`config.mk`:
```
export PLATFORM = ihp-sg13g2
export DESIGN_NAME = dcp_wrr_dispatcher
export DESIGN_NICKNAME = d
export VERILOG_FILES = /design/src/rtl/dcp_wrr_dispatcher.sv
export SDC_FILE = /design/constraint.sdc
export NUM_CORES = 1
export LEC_CHECK = 0
export ABC_CLOCK_PERIOD_IN_PS = 2100
export BUFFER_PORTS_ARGS = -buffer_cell sg13g2_buf_2
export CAP_MARGIN = 30
export CORE_ASPECT_RATIO = 1.1
export CORE_UTILIZATION = 58
export CTS_CLUSTER_SIZE = 6
export DETAILED_ROUTE_END_ITERATION = 8
export PLACE_DENSITY = 0.83
export SYNTH_ARGS = -nofsm -noshare
export SYNTH_HDL_FRONTEND = slang
export SYNTH_SLANG_ARGS = --single-unit
```
`constraint.sdc`:
```
create_clock -name iClk -period 2.1 [get_ports iClk]
set_input_delay 0.42 -clock iClk [delete_from_list [all_inputs] [get_ports iClk]]
set_output_delay 0.42 -clock iClk [all_outputs]
set_load 0.005 [all_outputs]
```
`src/rtl/dcp_wrr_dispatcher.sv`:
```
// Weighted round-robin fan-out: deals input beats to ARB_NUM outputs in a fixed
// weight-proportional order, each output backed by a one-entry registered buffer.
module dcp_wrr_dispatcher #(
  parameter int unsigned DW         = 8,
  parameter int unsigned ARB_NUM    = 8,
  parameter int unsigned WEIGHT_NUM = 8
) (
  input  logic                             iClk,
  input  logic                             iRst_n,
  input  logic                             iDcpInVld,
  input  logic [DW-1:0]                    iDcpInPld,
  output logic                             oDcpInRdy,
  output logic [ARB_NUM-1:0]               oDcpOutVld,
  output logic [ARB_NUM-1:0][DW-1:0]       oDcpOutPld,
  input  logic [ARB_NUM-1:0]               iDcpOutRdy,
  input  logic [ARB_NUM-1:0][$clog2(WEIGHT_NUM):0] iWeight,
  input  logic                             iWeightLoad
);

  localparam int unsigned WW = $clog2(WEIGHT_NUM) + 1;
  localparam int unsigned PW = (ARB_NUM > 1) ? $clog2(ARB_NUM) : 1;

  logic [ARB_NUM-1:0][WW-1:0] w_q,   w_d;
  logic [ARB_NUM-1:0][WW-1:0] cnt_q, cnt_d;
  logic [PW-1:0]              ptr_q, ptr_d;
  logic [ARB_NUM-1:0]         buf_vld_q, buf_vld_d;
  logic [ARB_NUM-1:0][DW-1:0] buf_pld_q, buf_pld_d;

  logic [ARB_NUM-1:0][WW-1:0] w_clamp;
  logic [PW-1:0]              load_ptr;
  logic [PW-1:0]              nxt_ptr;
  logic [PW-1:0]              cand;
  logic                       found;
  logic                       rdy;
  logic                       accept;

  // Clamp incoming weights and find the lowest output that will own the first turn.
  always_comb begin
    w_clamp  = '0;
    load_ptr = '0;
    for (int i = int'(ARB_NUM) - 1; i >= 0; i--) begin
      w_clamp[i] = (iWeight[i] > WW'(WEIGHT_NUM)) ? WW'(WEIGHT_NUM) : iWeight[i];
      if (w_clamp[i] != '0) load_ptr = PW'(i);
    end
  end

  // Next output with nonzero weight above ptr, wrapping; lands on ptr itself if it is the only one.
  always_comb begin
    nxt_ptr = ptr_q;
    found   = 1'b0;
    cand    = '0;
    for (int k = 1; k <= int'(ARB_NUM); k++) begin
      cand = PW'((int'(ptr_q) + k) % int'(ARB_NUM));
      if (!found && (w_q[cand] != '0)) begin
        nxt_ptr = cand;
        found   = 1'b1;
      end
    end
  end

  assign rdy    = !iWeightLoad && (w_q[ptr_q] != '0) &&
                  (!buf_vld_q[ptr_q] || iDcpOutRdy[ptr_q]);
  assign accept = iDcpInVld && rdy;

  always_comb begin
    w_d       = w_q;
    cnt_d     = cnt_q;
    ptr_d     = ptr_q;
    buf_vld_d = buf_vld_q;
    buf_pld_d = buf_pld_q;

    for (int i = 0; i < int'(ARB_NUM); i++) begin
      if (iDcpOutRdy[i]) buf_vld_d[i] = 1'b0;
    end

    // A refill overrides the drain of the same buffer so Vld stays high.
    if (accept) begin
      buf_vld_d[ptr_q] = 1'b1;
      buf_pld_d[ptr_q] = iDcpInPld;
      if ((cnt_q[ptr_q] + WW'(1)) == w_q[ptr_q]) begin
        cnt_d[ptr_q] = '0;
        ptr_d        = nxt_ptr;
      end else begin
        cnt_d[ptr_q] = cnt_q[ptr_q] + WW'(1);
      end
    end

    if (iWeightLoad) begin
      w_d   = w_clamp;
      cnt_d = '0;
      ptr_d = load_ptr;
    end
  end

  always_ff @(posedge iClk or negedge iRst_n) begin
    if (!iRst_n) begin
      for (int i = 0; i < int'(ARB_NUM); i++) w_q[i] <= WW'(1);
      cnt_q     <= '0;
      ptr_q     <= '0;
      buf_vld_q <= '0;
      buf_pld_q <= '0;
    end else begin
      w_q       <= w_d;
      cnt_q     <= cnt_d;
      ptr_q     <= ptr_d;
      buf_vld_q <= buf_vld_d;
      buf_pld_q <= buf_pld_d;
    end
  end

  assign oDcpInRdy  = rdy;
  assign oDcpOutVld = buf_vld_q;
  assign oDcpOutPld = buf_pld_q;

endmodule
```
==> load_flow_metrics.sql, run 1 <==
INSERT INTO impl_metrics (metric_group, metric, value, unit) VALUES
('run_status', 'run_status', 'finished, violations left', ''),
('run_status', 'violated_checks', 'fanout limit, setup timing', ''),
('hold_path', 'holdCritStartpoint', 'iWeight[18]', ''),
('timing', 'timing.final.ws_setup', '-0.00943', 'ns'),
('setup_path', 'worstPathArrival', '2.35', 'ns'),
('routing', 'antenna_violating_nets_post_route', '0', ''),
('cells_and_area', 'postLayoutCellArea', '0.0170', 'mm²'),
('timing', 'final-max-slew-violation-count', '0', ''),
('timing', 'final-setup-viol-count', '2', ''),
('timing', 'layout_worst_path_cycle_share', '100', '%'),
('timing', 'report.final.hold_viol_count', '0', ''),
('timing', 'drv_fanout', '1', ''),
('yosys', 'postSynthRegisterBits', '139', ''),
('cts', 'clock_path_buffers', '3', ''),
('routing', 'drc', '0', ''),
('yosys', 'portion_of_the_post_synthesis_area_used_by_sequential_elements', '48.8', '%'),
('power_and_ir_drop', 'power_density', '641', 'mW/mm²'),
('timing', 'rsz0062_at_grt', 'yes', ''),
('yosys', 'synthesis.nets', '752', ''),
('setup_path', 'worst_setup_path_start_kind', 'flop', ''),
('placement', 'place_area', '0.0152', 'mm²'),
('floorplan', 'n_tap_cell', '0', ''),
('floorplan', 'floorplan.die_area', '0.0362', 'mm²'),
('routing', 'dr_total_vias', '6902', ''),
('cells_and_area', 'most_common_cell_after_layout_fill_and_taps_aside', 'sg13g2_buf_2', ''),
('setup_path', 'timing.critical_path.max_delay_family', 'simple AND/OR/NAND/NOR gates', ''),
('grt', 'antenna_found_initial', '0', ''),
('timing', 'final_period_minus_worst_setup_slack', '2.11', 'ns'),
('cells_and_area', 'filler_cell_count', '863', ''),
('cts', 'root_buffer', 'sg13g2_buf_8', ''),
('floorplan', 'floorplan.io_pins', '125', ''),
('flow_run', 'max_cap_viol_count', '0', ''),
('setup_path', 'path_max_fanout', '8', ''),
('routing', 'first_iter_violations', '608', ''),
('cts', 'cts_htree_levels', '5', ''),
('grt', 'wire_length_of_the_first_global_routing_pass', '50.7', 'mm'),
('timing', 'clock_skew', '0.0109', 'ns'),
('grt', 'grt_use_total', '12.3', '%'),
('setup_path', 'critPathMaxStageDelay', '0.26', 'ns'),
('routing', 'routed_via_density', '7.30', ''),
('placement', 'detailed_place_hpwl', '23.3', 'mm'),
('cts', 'clock_sinks', '139', ''),
('yosys', 'syn-cell-area', '0.0140', 'mm²'),
('yosys', 'synthesis.area_per_instance', '20.0', 'µm²'),
('routing', 'wire_per_inst', '35.6', 'µm'),
('yosys', 'yosysTopAreaCell', 'sg13g2_dfrbpq_1', ''),
('setup_path', 'critical_path.reg2reg.startpoint', 'ptr_q[1]$_DFFE_PN0P_', ''),
('grt', 'grtUsagemetal4', '0.783', '%'),
('routing', 'drt-total-wl', '33.7', 'mm'),
('timing', 'fmaxAchievable', '0.474', 'GHz'),
('grt', 'grt.metal3_usage', '17.6', '%'),
('floorplan', 'number_of_rows_in_the_core_area', '42', ''),
('hold_path', 'hold_path_class', 'input pin to flop', ''),
('cells_and_area', 'finalCoreUtilization', '72.9', '%'),
('floorplan', 'width_of_the_chip', '183', 'µm'),
('cts', 'clock_latency', '0.37', 'ns'),
('yosys', 'postSynth.topFlopCell', 'sg13g2_dfrbpq_1', ''),
('grt', 'grt-busiest-layer', 'Metal2', ''),
('routing', 'drt_pass1_iterations', '5', ''),
('cells_and_area', 'num_antenna_cells', '0', ''),
('grt', 'first_global_vias', '6787', ''),
('setup_path', 'cp_cell_sequence', 'buf_8 -> mux4_1 -> mux2_2 -> nor2b_2 -> a221oi_1 -> nand2_2 -> nor2_2 -> nand2_2 -> buf_1 -> mux2_1', ''),
('cells_and_area', 'layout-drive-gt1-share', '25.3', '%'),
('yosys', 'netlist_instances', '700', ''),
('placement', 'dp_slack', '-0.0714', 'ns'),
('placement', 'globalplace.congestion', '0.599', ''),
('floorplan', 'start_util', '59.7', '%'),
('placement', 'numPortBuffers', '124', ''),
('timing', 'max-slew-margin-rel', '87.8', '%'),
('cells_and_area', 'highest_count_cells_in_the_layout_ignoring_fill_and_taps', '146 x sg13g2_buf_2, 139 x sg13g2_dfrbpq_1, 105 x sg13g2_mux2_1', ''),
('setup_path', 'cpMostUsedCell', 'sg13g2_nand2_2', '');
sequential cells by signal, summed over array words and instances (netlist names):
signal and cells:
ptr_q 3, oDcpOutVld 8, oDcpOutPld 64, w_q 32
cnt_q 32
Yosys cell counts, types with 5 or more instances:
| master | instances |
|---|---|
| sg13g2_buf_2 | 7 |
| sg13g2_nor3_1 | 9 |
| sg13g2_nor2_1 | 33 |
| sg13g2_dfrbpq_1 | 139 |
| sg13g2_nand3b_1 | 5 |
| sg13g2_or4_1 | 6 |
| sg13g2_nor4_1 | 16 |
| sg13g2_and2_1 | 21 |
| sg13g2_nor2b_1 | 20 |
| sg13g2_nand3_1 | 6 |
| sg13g2_or3_1 | 5 |
| sg13g2_nand2b_1 | 38 |
| sg13g2_inv_1 | 12 |
| sg13g2_buf_4 | 10 |
| sg13g2_mux4_1 | 27 |
| sg13g2_nor2_2 | 5 |
| sg13g2_nand2_2 | 8 |
| sg13g2_buf_8 | 7 |
| sg13g2_buf_1 | 23 |
| sg13g2_a221oi_1 | 11 |
| sg13g2_o21ai_1 | 31 |
| sg13g2_mux2_1 | 106 |
| sg13g2_nand2_1 | 76 |
| sg13g2_a21oi_1 | 39 |
| sg13g2_xnor2_1 | 6 |
| sg13g2_a21o_1 | 8 |
layer usage:
| layer | part of all wire (%) | routed length [µm] |
|---|---|---|
| Metal2 | 51 | 17300 |
| Metal3 | 41 | 13800 |
| Metal4 | 7.7 | 2580 |
| Metal5 | 0.053 | 18 |
per-stage QoR:
step / std cells / hold WS [ns]
final: 946 / 0.241
after global routing: 946 / 0.227
after CTS: 924 / 0.233
after detailed placement: 860 / 0.293
after global placement: 860 / 0.289
after floorplan: 700 / 0.269
worst reg2reg max path, stage delays in order (launching register included):
cell and delay (ns):
sg13g2_dfrbpq_1 0.20, sg13g2_buf_8 0.11, sg13g2_mux4_1 0.23, sg13g2_mux2_2 0.17, sg13g2_nor2b_2 0.10, sg13g2_a221oi_1 0.26
sg13g2_nand2_2 0.16, sg13g2_nor2_2 0.19, sg13g2_nand2_2 0.16, sg13g2_buf_1 0.22, sg13g2_mux2_1 0.19
power by group:
group	total (mW)	switching (mW)	internal [mW]
Sequential	4.73	0.286	4.45
Combinational	2.93	1.31	1.62
Clock	3.26	0.991	2.27
Total	10.9	2.58	8.34
cells by family after synthesis:
kind of cell / count (synthesis) / share of synthesized area, %
AND/OR/NAND/NOR: 264 / 17.0
flip-flops: 139 / 48.8
multiplexers: 135 / 21.4
AO/OA/AOI/OAI: 94 / 6.83
buffers and inverters: 62 / 5.31
XOR/XNOR: 6 / 0.624
final timing paths:
check,cells past startpoint,slack (ns),endpoint
max,10,-0.009,oDcpOutPld[2]$_DFFE_PN0P_
min,3,0.24,w_q[18]$_DFFE_PN0P_
max reg2reg,10,-0.009,oDcpOutPld[2]$_DFFE_PN0P_
min reg2reg,2,0.30,cnt_q[13]$_DFFE_PN0P_
max in group asynchronous,4,1.11,cnt_q[1]$_DFFE_PN0P_
min in group asynchronous,1,0.29,oDcpOutPld[51]$_DFFE_PN0P_
cell type report:
cell class / count / area [µm²] / share of cell area (%)
clock buffers: 49 / 1500 / 8.82
clock inverters: 11 / 59.9 / 0.351
inverters: 12 / 67.1 / 0.394
multi-input cells: 499 / 6460 / 37.9
flip-flops and latches: 139 / 6810 / 39.9
repair buffers: 236 / 2140 / 12.6
timing repair:
| item | CTS | global route |
|---|---|---|
| hold buffers | 0 | 0 |
| setup endpoints to repair | 3 | 70 |
| pin swaps | 1 | 16 |
| setup buffers | 4 | 22 |
| resized for setup | 1 | 22 |
No activity file was read; power rests on OpenSTA's default activity.
==> run 2, diff against run 1 <==
ABC_AREA = 1   (was unset)
==> run 2 against run 1 <==
  * Maximum frequency up 4.9%
  * Clock skew down 0.0038 ns
  * Largest cell class unchanged
  * Global-route usage down 0.57 points
  * The run ends with fanout limit unresolved
  * Design area up 1.8%
==> load_flow_metrics.sql, run 2 <==
INSERT INTO impl_metrics (metric_group, metric, value, unit) VALUES
('timing', 'worst_slew_pin_slew', '0.416', 'ns'),
('power_and_ir_drop', 'switchingPower', '3.62', 'mW'),
('placement', 'detailed_place_hpwl', '24.0', 'mm'),
('routing', 'wire_per_inst', '26.4', 'µm'),
('power_and_ir_drop', 'switching_share', '29.8', '%'),
('timing', 'report.final.hold_viol_count', '0', ''),
('floorplan', 'n_tap_cell', '0', ''),
('grt', 'wire_length_of_the_first_global_routing_pass', '49.2', 'mm'),
('timing', 'layout_worst_path_cycle_share', '95.7', '%'),
('run_status', 'violated_checks', 'fanout limit', ''),
('power_and_ir_drop', 'clock_power_share', '26.7', '%'),
('yosys', 'yosysTopAreaCell', 'sg13g2_dfrbpq_1', ''),
('placement', 'numPortBuffers', '124', ''),
('routing', 'drc', '0', ''),
('yosys', 'synthesis.nets', '1031', ''),
('routing', 'dr_total_vias', '7787', ''),
('routing', 'routed_via_density', '6.28', ''),
('power_and_ir_drop', 'pwr-share-comb', '32.1', '%'),
('setup_path', 'setup.worst_path.class', 'flop to flop', ''),
('setup_path', 'critical_path.slowest_cell', 'sg13g2_dfrbpq_2', ''),
('yosys', 'syn-cell-area', '0.0142', 'mm²'),
('floorplan', 'floorplan.io_pins', '125', ''),
('timing', 'clock_skew', '0.00714', 'ns'),
('hold_path', 'hold_path_class', 'input pin to flop', ''),
('cts', 'tritoncts', 'built', ''),
('cts', 'clock_sinks', '139', ''),
('routing', 'drt_pass1_iterations', '5', ''),
('timing', 'max-slew-margin-rel', '83.4', '%'),
('cells_and_area', 'largest_register_ff_count', '64', ''),
('setup_path', 'worst_ep_required_time', '2.35', 'ns'),
('cts', 'clock_path_buffers', '3', ''),
('timing', 'final-setup-viol-count', '0', ''),
('timing', 'drv_fanout', '1', ''),
('yosys', 'netlist_top_cells_count', '275 x sg13g2_nand2_1, 139 x sg13g2_dfrbpq_1, 126 x sg13g2_o21ai_1, 81 x sg13g2_inv_1, 60 x sg13g2_nor2_1', ''),
('cells_and_area', 'most_common_cell_after_layout_fill_and_taps_aside', 'sg13g2_nand2_1', ''),
('setup_path', 'cp_cell_sequence', 'buf_8 -> buf_16 -> buf_8 -> buf_8 -> nor2_2 -> nand3_1 -> nand3_1 -> nand2_2 -> inv_2 -> nand2_2 -> o21ai_1 -> nand3_1 -> nor3_2 -> nand2_2 -> nand2_1 -> nand2_2 -> nand2_2 -> nand2_2 -> nor2b_2', ''),
('power_and_ir_drop', 'total_leakage_power', '566', 'nW'),
('power_and_ir_drop', 'ir_worst_vdd', '0.0168', 'V'),
('timing', 'finalHoldWorstSlack', '0.192', 'ns'),
('grt', 'antenna_found_initial', '0', ''),
('cells_and_area', 'num_antenna_cells', '0', ''),
('setup_path', 'critPathMaxStageDelay', '0.23', 'ns'),
('setup_path', 'worst_setup_path_start_kind', 'flop', ''),
('timing', 'final-max-slew-violation-count', '0', ''),
('cts', 'clkSlewWorstSetupHoldPaths', '0.03', 'ns'),
('placement', 'globalplace.congestion', '0.583', ''),
('setup_path', 'end_kind', 'flop', ''),
('placement', 'place_area', '0.0155', 'mm²'),
('timing', 'setup_tns', '0', 'ns'),
('routing', 'drt-total-wl', '32.7', 'mm'),
('grt', 'grt_max_degree', '17', ''),
('setup_path', 'timing.critical_path.max_delay_family', 'simple AND/OR/NAND/NOR gates', ''),
('cells_and_area', 'layout.nets', '1282', ''),
('yosys', 'portion_of_the_post_synthesis_area_used_by_sequential_elements', '48.0', '%'),
('floorplan', 'floorplan.die_area', '0.0366', 'mm²'),
('floorplan', 'core-area', '0.0242', 'mm²'),
('yosys', 'netlist_instances', '979', ''),
('cells_and_area', 'postLayoutCellArea', '0.0174', 'mm²'),
('setup_path', 'worstPathArrival', '2.26', 'ns'),
('floorplan', 'number_of_rows_in_the_core_area', '43', ''),
('timing', 'final_period_minus_worst_setup_slack', '2.01', 'ns'),
('cts', 'ctsHoldBuffers', '0', ''),
('yosys', 'synth-warning-count', '1', ''),
('cts', 'clock_latency', '0.37', 'ns'),
('timing', 'fmaxAchievable', '0.497', 'GHz'),
('flow_run', 'max_cap_viol_count', '0', ''),
('grt', 'grt_use_total', '11.7', '%'),
('routing', 'first_iter_violations', '564', ''),
('cts', 'cts_htree_levels', '5', ''),
('yosys', 'postSynth.topFlopCell', 'sg13g2_dfrbpq_1', ''),
('setup_path', 'cpMostUsedCell', 'sg13g2_nand2_2', ''),
('yosys', 'ys_types', '34', ''),
('cts', 'root_buffer', 'sg13g2_buf_8', ''),
('yosys', 'yosysMostFrequentCell', 'sg13g2_nand2_1', ''),
('routing', 'antenna_violating_nets_post_route', '0', ''),
('grt', 'first_global_vias', '7282', ''),
('yosys', 'post-synth-top-area-fraction', '48.0', '%'),
('cts', 'cts-buffers-inserted', '49', ''),
('power_and_ir_drop', 'p_int', '8.53', 'mW'),
('placement', 'dp_slack', '0.0445', 'ns'),
('cells_and_area', 'filler_cell_count', '1080', ''),
('cells_and_area', 'layout-drive-gt1-share', '24.9', '%'),
('run_status', 'run_status', 'finished, violations left', ''),
('yosys', 'postSynthRegisterBits', '139', ''),
('floorplan', 'chipHeight', '199', 'µm'),
('setup_path', 'critical_path_buf_inv_count', '5', ''),
('timing', 'timing.final.ws_setup', '0.0895', 'ns'),
('grt', 'gr-total-overflow', '0', ''),
('timing', 'rsz0062_at_grt', 'yes', ''),
('yosys', 'synthesis.area_per_instance', '14.5', 'µm²'),
('setup_path', 'path_max_fanout', '8', ''),
('power_and_ir_drop', 'report.power.total', '12.1', 'mW'),
('power_and_ir_drop', 'seq_power_share', '41.2', '%'),
('cells_and_area', 'highest_count_cells_in_the_layout_ignoring_fill_and_taps', '266 x sg13g2_nand2_1, 149 x sg13g2_buf_2, 137 x sg13g2_dfrbpq_1', ''),
('floorplan', 'width_of_the_chip', '184', 'µm'),
('yosys', 'synthTopCellsByArea', 'sg13g2_dfrbpq_1 48%, sg13g2_nand2_1 14%, sg13g2_o21ai_1 8.1%', ''),
('power_and_ir_drop', 'power_density', '700', 'mW/mm²'),
('floorplan', 'start_util', '58.6', '%'),
('cells_and_area', 'layout-area-overhead-vs-synth', '22.4', '%');
run 2: changes by cell type in the layout (fill, tap and decap cells not counted), sizes merged, moves of 39 or more:
| cell | previous run | this run |
|---|---|---|
| inv | 23 | 101 |
| o21ai | 31 | 126 |
| nand3 | 6 | 59 |
| mux2 | 108 | 3 |
| nand2 | 84 | 304 |
| nor2 | 38 | 77 |
run 2: routing by layer:
layer   GRT usage (%)  wire length (µm)  vias to the layer above
Metal1              -                 -                     3816
Metal2           29.6             16200                     3557
Metal4          0.600              2500                       19
Metal5              0                73                        -
Metal3           18.0             13900                      395
run 2: layout make-up:
| class | count | area, µm² | area share, % |
|---|---|---|---|
| multi-input cells | 709 | 6240 | 36.0 |
| repair buffers | 241 | 2210 | 12.7 |
| clock inverters | 11 | 59.9 | 0.345 |
| flip-flops and latches | 139 | 6810 | 39.3 |
| inverters | 90 | 530 | 3.05 |
| clock buffers | 49 | 1500 | 8.67 |
run 2: power groups by stage:
stage | clock network [mW] | registers, mW | logic (mW)
after floorplan | 0 | 4.91 | 2.52
after global placement | 0 | 5.00 | 3.45
after detailed placement | 0 | 5.00 | 3.55
after CTS | 3.26 | 4.99 | 3.60
after global routing | 3.40 | 5.06 | 4.24
final | 3.25 | 5.01 | 3.89
run 2: path summary, 6_finish.rpt:
path | from | cells past startpoint | slack (ns) | endpoint
setup / recovery | ptr_q[0]$_DFFE_PN0P_ | 19 | 0.09 | ptr_q[1]$_DFFE_PN0P_
hold / removal | iWeight[20] | 2 | 0.19 | w_q[20]$_DFFE_PN1P_
setup reg to reg | ptr_q[0]$_DFFE_PN0P_ | 19 | 0.09 | ptr_q[1]$_DFFE_PN0P_
hold reg to reg | oDcpOutPld[41]$_DFFE_PN0P_ | 2 | 0.28 | oDcpOutPld[41]$_DFFE_PN0P_
max in group asynchronous | iRst_n | 4 | 1.21 | oDcpOutPld[28]$_DFFE_PN0P_
min in group asynchronous | iRst_n | 1 | 0.32 | oDcpOutPld[22]$_DFFE_PN0P_
run 2: logic make-up (layout without fill, tap and decap cells):
kind of cell	Yosys count	after routing	synth area share, %
compound gates	186	186	12.4
xor+xnor	4	4	0.409
buf+inv	131	391	8.29
flops	139	139	48.0
mux	3	3	0.384
simple gates	516	516	30.5
run 2: stage by stage:
stage	util (%)	std cells
after global routing	71.8	1239
after floorplan	-	979
after global placement	63.9	1159
after CTS	70.4	1219
final	71.8	1239
after detailed placement	63.9	1159
run 2: timing repair:
action | CTS | global route
setup buffers | 0 | 20
gates cloned | 0 | 0
endpoints found under the setup margin | 1 | 95
pin swaps | 0 | 22
resized for setup | 1 | 37
==> run 3, diff against run 2 <==
REMOVE_ABC_BUFFERS = 1   (was unset)
==> run 3 against run 2 <==
  * The run still ends with fanout limit unresolved
  * Via count shrank 1.2%
  * Clock power is essentially flat
  * Non-clock buffer count shrank 9
  * Die area is the same
  * Critical path type unchanged
  * Largest power group unchanged
==> load_flow_metrics.sql, run 3 (synthesis results as in run 2) <==
INSERT INTO impl_metrics (metric_group, metric, value, unit) VALUES
('grt', 'wire_length_of_the_first_global_routing_pass', '50.4', 'mm'),
('setup_path', 'critical_path.reg2reg.startpoint', 'ptr_q[0]$_DFFE_PN0P_', ''),
('cts', 'clock_latency', '0.38', 'ns'),
('routing', 'wire_per_inst', '26.8', 'µm'),
('cts', 'ctsHoldBuffers', '0', ''),
('timing', 'fmaxAchievable', '0.507', 'GHz'),
('routing', 'dr_total_vias', '7690', ''),
('grt', 'antenna_found_initial', '0', ''),
('routing', 'first_iter_violations', '414', ''),
('floorplan', 'floorplan.die_area', '0.0366', 'mm²'),
('setup_path', 'worstPathArrival', '2.21', 'ns'),
('floorplan', 'chipHeight', '199', 'µm'),
('placement', 'dp_slack', '-0.0138', 'ns'),
('routing', 'drt-total-wl', '32.9', 'mm'),
('placement', 'numPortBuffers', '124', ''),
('timing', 'layout_worst_path_cycle_share', '93.9', '%'),
('floorplan', 'number_of_rows_in_the_core_area', '43', ''),
('setup_path', 'reg2reg_setup_slack', '0.13', 'ns'),
('cells_and_area', 'highest_count_cells_in_the_layout_ignoring_fill_and_taps', '265 x sg13g2_nand2_1, 144 x sg13g2_buf_2, 137 x sg13g2_dfrbpq_1', ''),
('timing', 'worst_slew_pin_slew', '0.376', 'ns'),
('timing', 'rsz0062_at_grt', 'no', ''),
('placement', 'detailed_place_hpwl', '24.0', 'mm'),
('floorplan', 'floorplan.io_pins', '125', ''),
('cells_and_area', 'layout-drive-gt1-share', '25.4', '%'),
('setup_path', 'r2r-end', 'oDcpOutPld[49]$_DFFE_PN0P_', ''),
('floorplan', 'core-area', '0.0242', 'mm²'),
('timing', 'setup_tns', '0', 'ns'),
('grt', 'grt_max_degree', '17', ''),
('floorplan', 'start_util', '58.6', '%'),
('setup_path', 'startpoint', 'ptr_q[0]$_DFFE_PN0P_', ''),
('run_status', 'violated_checks', 'fanout limit', ''),
('cells_and_area', 'layout.nets', '1273', ''),
('cells_and_area', 'most_common_cell_after_layout_fill_and_taps_aside', 'sg13g2_nand2_1', ''),
('setup_path', 'setup.worst_path.class', 'flop to flop', ''),
('cells_and_area', 'layout-area-overhead-vs-synth', '21.7', '%'),
('power_and_ir_drop', 'total_leakage_power', '571', 'nW'),
('timing', 'final-max-slew-violation-count', '0', ''),
('setup_path', 'crit_path_end', 'oDcpOutPld[49]$_DFFE_PN0P_', ''),
('cts', 'clock_path_buffers', '3', ''),
('timing', 'timing.final.ws_setup', '0.129', 'ns'),
('routing', 'routed_via_density', '6.25', ''),
('grt', 'first_global_vias', '7491', ''),
('placement', 'globalplace.congestion', '0.564', ''),
('routing', 'antenna_violating_nets_post_route', '0', ''),
('power_and_ir_drop', 'clock_power_share', '26.9', '%'),
('power_and_ir_drop', 'seq_power_share', '41.5', '%'),
('floorplan', 'width_of_the_chip', '184', 'µm'),
('cells_and_area', 'num_antenna_cells', '0', ''),
('cells_and_area', 'largest_register_ff_count', '64', ''),
('grt', 'grt_use_total', '12.0', '%'),
('setup_path', 'worst_setup_path_start_kind', 'flop', ''),
('setup_path', 'end_kind', 'flop', ''),
('routing', 'drt_pass1_iterations', '5', ''),
('floorplan', 'n_tap_cell', '0', ''),
('cts', 'clkSlewWorstSetupHoldPaths', '0.03', 'ns'),
('timing', 'drv_fanout', '1', ''),
('run_status', 'run_status', 'finished, violations left', ''),
('cts', 'cts-buffers-inserted', '49', ''),
('timing', 'final_period_minus_worst_setup_slack', '1.97', 'ns'),
('setup_path', 'rr_worst_depth', '17', ''),
('timing', 'clock_skew', '0.0187', 'ns'),
('grt', 'gr-total-overflow', '0', ''),
('setup_path', 'worst_ep_required_time', '2.34', 'ns'),
('setup_path', 'path_max_fanout', '8', ''),
('routing', 'drc', '0', ''),
('cts', 'tritoncts', 'built', ''),
('power_and_ir_drop', 'p_int', '8.47', 'mW'),
('cts', 'clock_sinks', '139', ''),
('power_and_ir_drop', 'switching_share', '29.8', '%'),
('cts', 'root_buffer', 'sg13g2_buf_8', ''),
('timing', 'report.final.hold_viol_count', '0', ''),
('power_and_ir_drop', 'switchingPower', '3.60', 'mW'),
('cells_and_area', 'finalCoreUtilization', '71.4', '%'),
('timing', 'final-setup-viol-count', '0', ''),
('power_and_ir_drop', 'pwr-share-comb', '31.5', '%'),
('power_and_ir_drop', 'ir_worst_vdd', '0.0192', 'V'),
('power_and_ir_drop', 'power_density', '700', 'mW/mm²'),
('cts', 'cts_htree_levels', '5', ''),
('timing', 'max-slew-margin-rel', '85.0', '%'),
('flow_run', 'max_cap_viol_count', '0', ''),
('hold_path', 'hold_path_class', 'input pin to flop', '');
run 3: cell count changes in the layout (fill, tap and decap cells not counted), moves of 2 or more:
| cell | delta |
|---|---|
| sg13g2_buf_2 | -5 |
| sg13g2_nor2_1 | -3 |
| sg13g2_nor2b_1 | -5 |
| sg13g2_nor2_2 | +3 |
| sg13g2_buf_8 | -2 |
| sg13g2_nor2b_2 | +5 |
run 3: critical path, cell delays in order, from the launching register on:
cell and delay, ns:
sg13g2_dfrbpq_2 0.19, sg13g2_buf_8 0.10, sg13g2_inv_8 0.03, sg13g2_buf_8 0.08
sg13g2_nand2_2 0.07, sg13g2_inv_4 0.06, sg13g2_buf_1 0.11, sg13g2_a22oi_1 0.09
sg13g2_nand2_1 0.06, sg13g2_nand4_1 0.05, sg13g2_nand3_1 0.12, sg13g2_nor2_2 0.09
sg13g2_and2_2 0.14, sg13g2_buf_1 0.14, sg13g2_nand2_1 0.16, sg13g2_buf_2 0.17
sg13g2_buf_1 0.09, sg13g2_o21ai_1 0.07
run 3: layout make-up:
class	count	area, µm²
Sequential cell	139	6810
Inverter	90	535
Timing Repair Buffer	232	2060
Clock buffer	49	1500
Multi-Input combinational cell	709	6280
Fill cell	1070	6930
Clock inverter	11	59.9
run 3: layer usage:
metal	share of wire, %	vias up	track usage (%)	routed length (µm)
Metal2	50	3490	31.0	16400
Metal3	42	407	17.5	13700
Metal4	8.3	2	0.919	2740
Metal5	0.097	-	0	32
Metal1	-	3791	-	-
run 3: what timing repair did:
action                                  4_1_cts  5_1_grt
gates resized for setup                       4       40
setup buffers                                 4       10
gates cloned                                  0        0
endpoints found under the setup margin        9       79
pin swaps                                     2       11
run 3: stage by stage:
step	instances	cell area [µm²]	power, mW	hold WS (ns)
floorplan	938	13500	7.06	0.276
global placement	1156	15400	8.46	0.277
detailed placement	1156	15400	8.54	0.280
CTS	1220	17000	11.9	0.171
global route	1230	17300	12.6	0.147
finish	1230	17300	12.1	0.190
run 3: power groups by stage:
| stage | Sequential (mW) | Combinational (mW) | Clock [mW] |
|---|---|---|---|
| CTS | 5.01 | 3.62 | 3.26 |
| floorplan | 5.00 | 2.06 | 0 |
| global route | 5.07 | 4.19 | 3.39 |
| global placement | 5.01 | 3.45 | 0 |
| detailed placement | 5.02 | 3.52 | 0 |
| finish | 5.02 | 3.81 | 3.25 |
run 3: worst min-delay path by stage:
stage / start / end / slack (ns) / cells after the start
2_1_floorplan: oDcpOutPld[0]$_DFFE_PN0P_ / oDcpOutPld[0]$_DFFE_PN0P_ / 0.28 / 2
3_3_place_gp: oDcpOutPld[19]$_DFFE_PN0P_ / oDcpOutPld[19]$_DFFE_PN0P_ / 0.28 / 2
3_5_place_dp: oDcpOutPld[30]$_DFFE_PN0P_ / oDcpOutPld[30]$_DFFE_PN0P_ / 0.28 / 2
4_1_cts: iWeight[4] / w_q[4]$_DFFE_PN1P_ / 0.17 / 2
5_1_grt: iWeight[16] / w_q[16]$_DFFE_PN1P_ / 0.15 / 2
6_report: iWeight[4] / w_q[4]$_DFFE_PN1P_ / 0.19 / 2
